File: src/rtl/tnn_popcount_accumulate_act.sv
// Ternary-neuron back end: accumulates (pc_pos - pc_neg) over N_CHUNKS beats,
// applies a two-threshold ternary activation and buffers one result behind valid/ready.
module tnn_popcount_accumulate_act #(
    parameter int PC_W     = 5,
    parameter int N_CHUNKS = 4,
    parameter int ACC_W    = 8
) (
    input  logic                    clk,
    input  logic                    rst_n,
    input  logic                    flush,
    input  logic                    in_valid,
    output logic                    in_ready,
    input  logic [PC_W-1:0]         pc_pos,
    input  logic [PC_W-1:0]         pc_neg,
    input  logic signed [ACC_W-1:0] thr_hi,
    input  logic signed [ACC_W-1:0] thr_lo,
    output logic                    out_valid,
    input  logic                    out_ready,
    output logic [1:0]              act_out,
    output logic signed [ACC_W-1:0] acc_out
);
    localparam int CNT_W = (N_CHUNKS > 1) ? $clog2(N_CHUNKS) : 1;
    localparam int SUM_W = ACC_W + 2;
    localparam logic [CNT_W-1:0] LAST = CNT_W'(N_CHUNKS - 1);
    localparam logic signed [SUM_W-1:0] SAT_MAX = {3'b000, {(ACC_W-1){1'b1}}};
    localparam logic signed [SUM_W-1:0] SAT_MIN = {3'b111, {(ACC_W-1){1'b0}}};

    logic [CNT_W-1:0]         r_cnt;
    logic signed [ACC_W-1:0]  r_acc;
    logic signed [ACC_W-1:0]  r_thr_hi;
    logic signed [ACC_W-1:0]  r_thr_lo;
    logic                     r_out_valid;
    logic [1:0]               r_act;
    logic signed [ACC_W-1:0]  r_acc_out;

    logic                     w_first;
    logic                     w_last;
    logic                     w_accept;
    logic signed [ACC_W:0]    w_d;
    logic signed [ACC_W-1:0]  w_base;
    logic signed [SUM_W-1:0]  w_sum;
    logic signed [ACC_W-1:0]  w_acc_next;
    logic signed [ACC_W-1:0]  w_thr_hi;
    logic signed [ACC_W-1:0]  w_thr_lo;
    logic [1:0]               w_act;

    assign w_first  = (r_cnt == '0);
    assign w_last   = (r_cnt == LAST);
    assign in_ready = !(w_last && r_out_valid && !out_ready);
    assign w_accept = in_valid && in_ready && !flush;

    assign w_d    = $signed({{(ACC_W+1-PC_W){1'b0}}, pc_pos})
                  - $signed({{(ACC_W+1-PC_W){1'b0}}, pc_neg});
    assign w_base = w_first ? '0 : r_acc;
    assign w_sum  = {{2{w_base[ACC_W-1]}}, w_base} + {w_d[ACC_W], w_d};

    always_comb begin
        w_acc_next = w_sum[ACC_W-1:0];
        if (w_sum > SAT_MAX)      w_acc_next = SAT_MAX[ACC_W-1:0];
        else if (w_sum < SAT_MIN) w_acc_next = SAT_MIN[ACC_W-1:0];
    end

    // On a first beat the thresholds being latched are the ones that apply (N_CHUNKS==1).
    assign w_thr_hi = w_first ? thr_hi : r_thr_hi;
    assign w_thr_lo = w_first ? thr_lo : r_thr_lo;

    always_comb begin
        w_act = 2'b00;
        if (w_acc_next >= w_thr_hi)      w_act = 2'b01;
        else if (w_acc_next <= w_thr_lo) w_act = 2'b11;
    end

    always_ff @(posedge clk or negedge rst_n) begin
        if (!rst_n) begin
            r_cnt    <= '0;
            r_acc    <= '0;
            r_thr_hi <= '0;
            r_thr_lo <= '0;
        end else if (flush) begin
            r_cnt <= '0;
            r_acc <= '0;
        end else if (w_accept) begin
            if (w_first) begin
                r_thr_hi <= thr_hi;
                r_thr_lo <= thr_lo;
            end
            if (w_last) begin
                r_cnt <= '0;
                r_acc <= '0;
            end else begin
                r_cnt <= r_cnt + CNT_W'(1);
                r_acc <= w_acc_next;
            end
        end
    end

    always_ff @(posedge clk or negedge rst_n) begin
        if (!rst_n) begin
            r_out_valid <= 1'b0;
            r_act       <= 2'b00;
            r_acc_out   <= '0;
        end else if (w_accept && w_last) begin
            r_out_valid <= 1'b1;
            r_act       <= w_act;
            r_acc_out   <= w_acc_next;
        end else if (r_out_valid && out_ready) begin
            r_out_valid <= 1'b0;
        end
    end

    assign out_valid = r_out_valid;
    assign act_out   = r_act;
    assign acc_out   = r_acc_out;
endmodule

File: config.mk
export PLATFORM = asap7
export DESIGN_NAME = tnn_popcount_accumulate_act
export DESIGN_NICKNAME = d
export VERILOG_FILES = /design/src/rtl/tnn_popcount_accumulate_act.sv
export SDC_FILE = /design/constraint.sdc
export NUM_CORES = 1
export LEC_CHECK = 0
export BUFFER_PORTS_ARGS = -buffer_cell BUFx4_ASAP7_75t_R
export CORE_MARGIN = 1.2
export CORE_UTILIZATION = 30
export CORNER = BC
export DETAILED_ROUTE_END_ITERATION = 12
export PLACE_DENSITY_LB_ADDON = 0.1
export SYNTH_ARGS = -nofsm -noshare
export SYNTH_HDL_FRONTEND = slang
export SYNTH_SLANG_ARGS = --single-unit
File: constraint.sdc
# times in ps, capacitances in fF
create_clock -name clk -period 1445 [get_ports clk]
set_clock_uncertainty 20 [all_clocks]
set_input_delay 144.5 -clock clk [delete_from_list [all_inputs] [get_ports clk]]
set_output_delay 144.5 -clock clk [all_outputs]
set_load 0.5 [all_outputs]
Word level (Yosys, flattened, before mapping)

Index checks and enable logic that the tools add are counted.

$add $sub $neg: 3
Order comparisons: 4
Eq/ne operators: 1
Mux-type cells: 15
Bitwise logic cells: 1
Reduce and logical (&&, ||, !) cells: 13

Operators with widths:

| kind                                                                             | count |
|---|---|
| 8-bit two-way mux                                                                | 8 |
| 2-bit two-way mux                                                                | 5 |
| 8-bit by 6-bit adder with 9-bit output                                           | 1 |
| 9-bit by 8-bit greater-than comparator with 1-bit output (second input constant) | 1 |
| 9-bit by 8-bit less-than comparator with 1-bit output (second input constant)    | 1 |
| 8-bit greater-or-equal comparator                                                | 1 |
| 8-bit less-or-equal comparator                                                   | 1 |
| 1-bit logical AND                                                                | 6 |
| 5-bit by 5-bit subtractor with 6-bit output                                      | 1 |
| 2-bit nonzero test                                                               | 2 |
| 1-bit zero test                                                                  | 3 |
| 2-bit by 1-bit adder with 2-bit output (second input constant)                   | 1 |
| 2-bit equality test (second input constant)                                      | 1 |
| 2-bit zero test                                                                  | 1 |
| 1-bit two-way mux                                                                | 2 |
| 2-bit AND reduction                                                              | 1 |
| 1-bit inverter                                                                   | 1 |

Bits in registers: 37
Input port bits: 31

Longest topological paths before layout

Gate-level depths: netlist (run 1).

Depth after elaboration: 9
Mapped depth: 25
Gate-level depth less buffers: 20

Least setup slack after synthesis (run 1)

No wires, ideal clock.

Path type: input port to flip-flop
Start point: input port pc_pos[0]
End point: register r_act[0], in the netlist act_out[0]
Data arrival time: 652.5 ps
Required time: 1410.3 ps
Setup slack: 757.8 ps
Cell stages on the path: 20
Path buffers: 2
Cells stage by stage: INVx1 AND2x2 FAx1 MAJx2 MAJx2 FAx1 AO211x2 OA21x2 AO211x2 BUFx6f OA21x2 FAx1 NAND2x1 BUFx2 AO22x2 OA22x2 OA31x2 OR4x1 AO221x1 OA22x2

Longest elaborated chain between the ends: 8
Elaborated cells between the ends (all ways): 10

RTL lines:

| what                                                  | RTL line | text |
|---|---|---|
| start, declared                                       | 13       | `input logic [PC_W-1:0] pc_pos,` |
| 5-bit by 5-bit subtractor with 6-bit output (*)       | 53       | `- $signed({{(ACC_W+1-PC_W){1'b0}}, pc_neg});` |
| 8-bit by 6-bit adder with 9-bit output (*)            | 55       | `assign w_sum = {{2{w_base[ACC_W-1]}}, w_base} + {w_d[ACC_W], w_d};` |
| 9-bit by 8-bit less-than comparator with 1-bit output | 60       | `else if (w_sum < SAT_MIN) w_acc_next = SAT_MIN[ACC_W-1:0];` |
| 8-bit two-way mux                                     | 60       |  |
| 8-bit two-way mux (*)                                 | 59       | `if (w_sum > SAT_MAX) w_acc_next = SAT_MAX[ACC_W-1:0];` |
| 8-bit less-or-equal comparator                        | 70       | `else if (w_acc_next <= w_thr_lo) w_act = 2'b11;` |
| 2-bit two-way mux                                     | 70       |  |
| 2-bit two-way mux (*)                                 | 69       | `if (w_acc_next >= w_thr_hi) w_act = 2'b01;` |
| end signal, assigned                                  | 104      | `r_act <= w_act;` |
| end, declared                                         | 33       | `logic [1:0] r_act;` |

Mark *: on every way between the ends. The rest lies on a longest branch, timed or not.
A chain may end at the register's enable or synchronous reset.

Worst setup path in the final report (run 1)

Ends and elaborated chain as after synthesis.

==> summary.md, run 1 <==
| Metric | Value |
|---|---|
| Worst-Margin Slew | `between 100 and 150 ps` |
| Starting DRT DRC Count | `between 50 and 60` |
| Hold Fails Final Rpt | `0` |
| Worst r2r src | `r_cnt[1]` |
| Worst path bufs/invs | `2` |
| Ports | `between 40 and 50` |
| Register-to-Register Setup Slack | `about 750 ps` |
| H-tree level count | `2` |
| Max Cap Violations | `0` |
| Most common cell after layout, fill and taps aside | `BUFx4` |
| Worst Setup End Kind | `flop` |
| Number of global-route vias before repair | `roughly 2800` |
| Final count of negative-setup-slack endpoints | `0` |
| Die X | `14.3 µm` |
| HP Start | `r_thr_lo[5]` |
| Commonest cells after routing, fill and taps aside | `BUFx4, DFFASRHQNx1, TIEHIx1` |
| Unrepaired setup endpoints after global routing | `false` |
| Synth cell types | `a little over 40` |
| Hold Path Cell Cnt | `1` |
| Routability cong. | `between 0.5 and 0.6` |
| Warnings from Yosys | `1` |
| Fin. max-slew vios | `0` |
| Synth area leader | `DFFASRHQNx1` |
| Hold Path Class | `reg2reg` |
| Synth Flop Type | `DFFASRHQNx1` |
| Peak VDD IR | `0.620 mV` |
| Worst rel slew slack | `approximately 56%` |
| Post-CTS Setup Inserts | `0` |
| TritonCTS clock tree | `built` |
| Final HPWL DP | `711 µm` |
| CTS max path bufs | `2` |
| Number of remaining DRC errors | `0` |
| Pwr dens | `roughly 3300 nW/µm²` |
| Crit path top cell by count | `FAx1` |
| First-pass GRT wire length | `between 1000 and 1500 µm` |
| Synth Register Bits | `37` |
| TritonCTS sink count | `37` |
| Static Leak | `around 0.026 µW` |
| Cts bufs inserted | `5` |
| Total GRT Usage | `roughly 5.6%` |
| Die Ht | `approximately 14 µm` |
| Post-Route WL | `a little over 900 µm` |
| Drt pass-1 iters | `4` |
| Crit path launch type | `input pin` |
| Sequential element share of the synthesized area | `about 33%` |
| Reg2reg end | `act_out[0]` |
| Core area | `around 140 µm²` |
| Crit-path max cell delay | `between 100 and 150 ps` |
| Max Clk Rate | `1310 MHz` |
| Fin crit share | `a little over half` |
| Share of layout cells above drive strength 1 | `between 30 and 40%` |
| Syn avg cell area | `0.137 µm²` |
| Async set-reset flop share out of synthesis | `between 90% and 100%` |
| Worst path slowest cell | `FAx1` |
| Clk slew on worst S/H paths | `17 ps` |
| Vias per cell | `between 6 and 7` |
| Mapped Cells | `310` |
| Nets@finish | `417` |
| Final instance area | `~50 µm²` |
| CTS Root Cell | `BUFx4` |
| Largest net degree at the start of global routing | `38` |
| Clock Latency Late Sink | `43 ps` |
| Minimum clock period | `~760 ps` |
| Critical path peak fanout | `17` |
| Area contributors post-synth | `DFFASRHQNx1, AO21x1, NOR2x1` |
| Area Overhead vs Synth | `18.6%` |
| R2R cell count | `18` |
| Starting Density | `30.9%` |
| WP data required | `about 1500 ps` |
| CTS resizes | `0` |
| GRT Residual Overflow | `0` |
| Worst path cell trace | `BUFx4 > INVx1 > AND2x2 > FAx1 > MAJx2 > MAJx2 > FAx1 > OA211x2 > OA21x2 > AO211x2 > OA21x2 > FAx1 > NAND2x1 > AND2x2 > AO22x1 > OA22x2 > OA31x2 > OR4x1 > AO221x1 > OA22x2` |
| Crit path DAT | `around 770 ps` |
| Routed vias | `a little under 3000` |
| Final ANT Viol Nets | `0` |
| Cell Rows | `43` |
| Port bufs | `42` |
| WHS Endpoint | `r_thr_lo[5]` |
| DP Area | `slightly below 50 µm²` |
| Ant diodes | `0` |
| Die footprint | `204 µm²` |
| Post-synthesis cell area | `approximately 42 µm²` |
| WL/cell | `slightly below 2 µm` |
| Synth top area share | `roughly 33%` |
| Largest delay share family, worst path | `adder cells` |
| Final setup TNS | `0 ps` |
| CTS Hold Buffers Added | `0` |
| Outcome | `completed` |
| Crit path kind | `in2reg` |
-- layer usage --
layer | track usage, % | part of all wire, % | wire length [µm] | vias to the layer above
M7 | 0 | 0 | 0 | -
M4 | 1.83 | 5.5 | 51 | 30
M5 | 1.87 | 3.4 | 31 | 0
M2 | 12.7 | 43 | 401 | 1686
M6 | 0 | 0 | 0 | 0
M3 | 11.0 | 48 | 439 | 102
M1 | - | - | - | 1157
-- how the worst max path moves through the flow --
stage               slack [ps]  cells after the start          to      start
floorplan                  758                     20  act_out[0]  pc_pos[0]
global placement           650                     20  act_out[0]  pc_pos[0]
detailed placement         643                     20  act_out[0]  pc_pos[0]
CTS                        686                     20  act_out[0]  pc_pos[0]
global route               666                     20  act_out[0]  pc_pos[0]
finish                     682                     20  act_out[0]  pc_pos[0]
-- kinds of logic after synthesis --
kind of cell             Yosys count  synth area share [%]
AO/OA/AOI/OAI                    114                  31.4
XOR/XNOR                          13                  4.95
adder cells (fa/ha/maj)           10                  4.30
buffers and inverters             44                  6.57
flip-flops                        37                  33.1
other                              1                 0.103
AND/OR/NAND/NOR                   91                  19.7
-- report_power, final --
group	leakage, µW	switching (µW)	internal [µW]
sequential	0.00429	7.06	43.7
combinational	0.0206	39.8	43.1
clock	0.000902	14.3	18.0
total	0.0258	61.2	105
-- synth_stat cells, types with 7 or more instances --
master,number
BUFx2,9
AND2x2,17
DFFASRHQNx1,37
OR3x1,7
FAx1,7
OAI22x1,8
OA21x2,22
XNOR2x2,7
INVx1,28
NOR2x1,27
AOI21x1,10
OAI21x1,7
AO21x1,35
NAND2x1,24
-- area by class of cell --
type	count	area, µm²
inverter	28	1.22
multi-input combinational	228	25.6
clock buffer	7	0.977
tie	37	1.62
timing repair buffer	42	4.29
sequential	37	14.0
clock inverter	1	0.0875
fill	711	87.0
tap	86	2.51
-- through the flow --
step	hold slack, ps	power (µW)	std cells	utilization [%]	worst slack, ps
finish	19.4	166	466	36.6	682
global route	20.1	173	466	36.6	666
CTS	19.5	167	466	36.6	686
detailed placement	19.4	135	458	35.9	643
global placement	18.8	135	458	35.9	650
floorplan	17.9	118	346	-	758
-- state kept, by name, summed over array words and instances, names as in the netlist --
signal / count
acc_out: 8
act_out: 2
out_valid: 1
r_acc: 8
r_cnt: 2
r_thr_hi: 8
r_thr_lo: 8
Note: power is estimated with default switching activity, not from simulation.
==> run 2: changes to the inputs <==
==> constraint.sdc (replaced) <==
# times in ps, capacitances in fF
create_clock -name clk -period 685 [get_ports clk]
set_clock_uncertainty 20 [all_clocks]
set_input_delay 68.5 -clock clk [delete_from_list [all_inputs] [get_ports clk]]
set_output_delay 68.5 -clock clk [all_outputs]
set_load 0.5 [all_outputs]
==> summary.md, run 2 (same netlist as run 1, synthesis figures left out) <==
| Metric | Value |
|---|---|
| Outcome | `completed` |
| Clk slew on worst S/H paths | `around 17 ps` |
| Routed vias | `~3000` |
| Minimum clock period | `615 ps` |
| WP data required | `695 ps` |
| Total GRT Usage | `roughly 5.8%` |
| Hold Fails Final Rpt | `0` |
| WL/cell | `between 1.5 and 2 µm` |
| Die Ht | `roughly 14 µm` |
| Final HPWL DP | `around 720 µm` |
| Largest delay share family, worst path | `compound AO/OA/AOI/OAI gates` |
| Number of remaining DRC errors | `0` |
| Largest net degree at the start of global routing | `38` |
| Ports | `43` |
| Post-CTS Setup Inserts | `0` |
| Crit path kind | `in2reg` |
| Routability cong. | `roughly 0.6` |
| Final count of negative-setup-slack endpoints | `0` |
| CTS max path bufs | `2` |
| Peak VDD IR | `about 1.3 mV` |
| Die footprint | `just over 200 µm²` |
| CTS resizes | `0` |
| Final setup TNS | `0 ps` |
| Port bufs | `between 40 and 50` |
| Worst Setup End Kind | `flop` |
| Worst path cell trace | `BUFx4 > INVx1 > AND2x2 > FAx1 > MAJx2 > MAJx2 > FAx1 > AO211x2 > OA21x2 > AO211x2 > OA21x2 > FAx1 > NAND2x1 > BUFx3 > AO22x1 > OA22x2 > OA31x2 > OR4x1 > AO221x1 > OA22x2` |
| Max Clk Rate | `~1600 MHz` |
| Clock Latency Late Sink | `43 ps` |
| Drt pass-1 iters | `4` |
| Worst rel slew slack | `between 60% and 70%` |
| First-pass GRT wire length | `1520 µm` |
| Crit-path max cell delay | `94 ps` |
| Multi-input gate area | `around 26 µm²` |
| Critical path peak fanout | `15` |
| Most common cell after layout, fill and taps aside | `BUFx4` |
| H-tree level count | `2` |
| Max Cap Violations | `0` |
| Fin util | `between 30 and 40%` |
| Unrepaired setup endpoints after global routing | `false` |
| Starting DRT DRC Count | `between 50 and 60` |
| Static Leak | `about 0.026 µW` |
| CTS Hold Buffers Added | `0` |
| Hold Path Class | `in2reg` |
| Ant diodes | `0` |
| Core area | `between 100 and 150 µm²` |
| Worst path bufs/invs | `3` |
| Crit path top cell by count | `FAx1` |
| Final ANT Viol Nets | `0` |
| Worst-Margin Slew | `117 ps` |
| Fin crit share | `about nine tenths` |
| Register area | `~14 µm²` |
| Number of global-route vias before repair | `approximately 3000` |
| Cts bufs inserted | `5` |
| Area Overhead vs Synth | `19.0%` |
| Post-Route WL | `about 940 µm` |
| Commonest cells after routing, fill and taps aside | `BUFx4, DFFASRHQNx1, TIEHIx1` |
| Starting Density | `a little under a third` |
| TritonCTS clock tree | `built` |
| TritonCTS sink count | `37` |
| Die X | `approximately 14 µm` |
| Crit path launch type | `input pin` |
| Share of layout cells above drive strength 1 | `about a third` |
| Cell Rows | `43` |
| Crit path DAT | `about 620 ps` |
| Worst path slowest cell | `FAx1` |
| Pwr dens | `roughly 6800 nW/µm²` |
| Fin. max-slew vios | `0` |
| GRT Residual Overflow | `0` |
| CTS Root Cell | `BUFx4` |
| Vias per cell | `~6.5` |
| Filler instances | `696` |
| Nets@finish | `421` |
==> run 2: changes by cell type in the layout (fill, tap and decap cells not counted) <==
cell,delta
BUFx3,+4
INVx3,+2
BUFx12,-1
INVx4,-1
==> run 2: final cells by class <==
| cell class | instances | area share (%) |
|---|---|---|
| multi-input cells | 228 | 50.7 |
| flip-flops and latches | 37 | 27.8 |
| repair buffers | 46 | 9.19 |
| clock inverters | 2 | 0.289 |
| tie cells | 37 | 3.21 |
| well taps | 86 | 4.97 |
| clock buffers | 6 | 1.47 |
| inverters | 28 | 2.43 |
==> run 2: routing by layer <==
metal | wire [µm] | track usage [%]
M7 | 0 | 0
M6 | 0 | 0
M5 | 33 | 1.97
M4 | 50 | 1.77
M3 | 449 | 11.2
M2 | 404 | 13.2
==> run 2: where the power goes <==
| group | switching, µW | internal (µW) |
|---|---|---|
| sequential | 13.5 | 92.1 |
| clock | 30.2 | 28.8 |
| combinational | 85.8 | 91.9 |
| total | 130 | 213 |
==> run 2: stage by stage <==
step                      total power [µW]  instance area (µm²)  hold WS [ps]  setup WS, ps  instances
final                                  342                 50.5          14.2          69.8        470
after global routing                   357                 50.5          11.3          53.1        470
after global placement                 286                 49.6          18.9          33.8        462
after CTS                              346                 50.5          12.6          71.0        470
after floorplan                        250                 44.0          17.9          73.8        346
after detailed placement               286                 49.6          19.4          26.9        462
==> run 2: final timing paths <==
kind | start | end | slack, ps | cells after the start
setup reg to reg | r_cnt[1] | act_out[0] | 97 | 18
setup / recovery | pc_pos[0] | act_out[0] | 70 | 20
hold / removal | out_ready | out_valid | 14 | 2
min in group asynchronous | rst_n | r_thr_hi[7] | 16 | 1
max in group asynchronous | rst_n | r_acc[5] | 610 | 1
hold reg to reg | r_thr_hi[6] | r_thr_hi[6] | 19 | 1
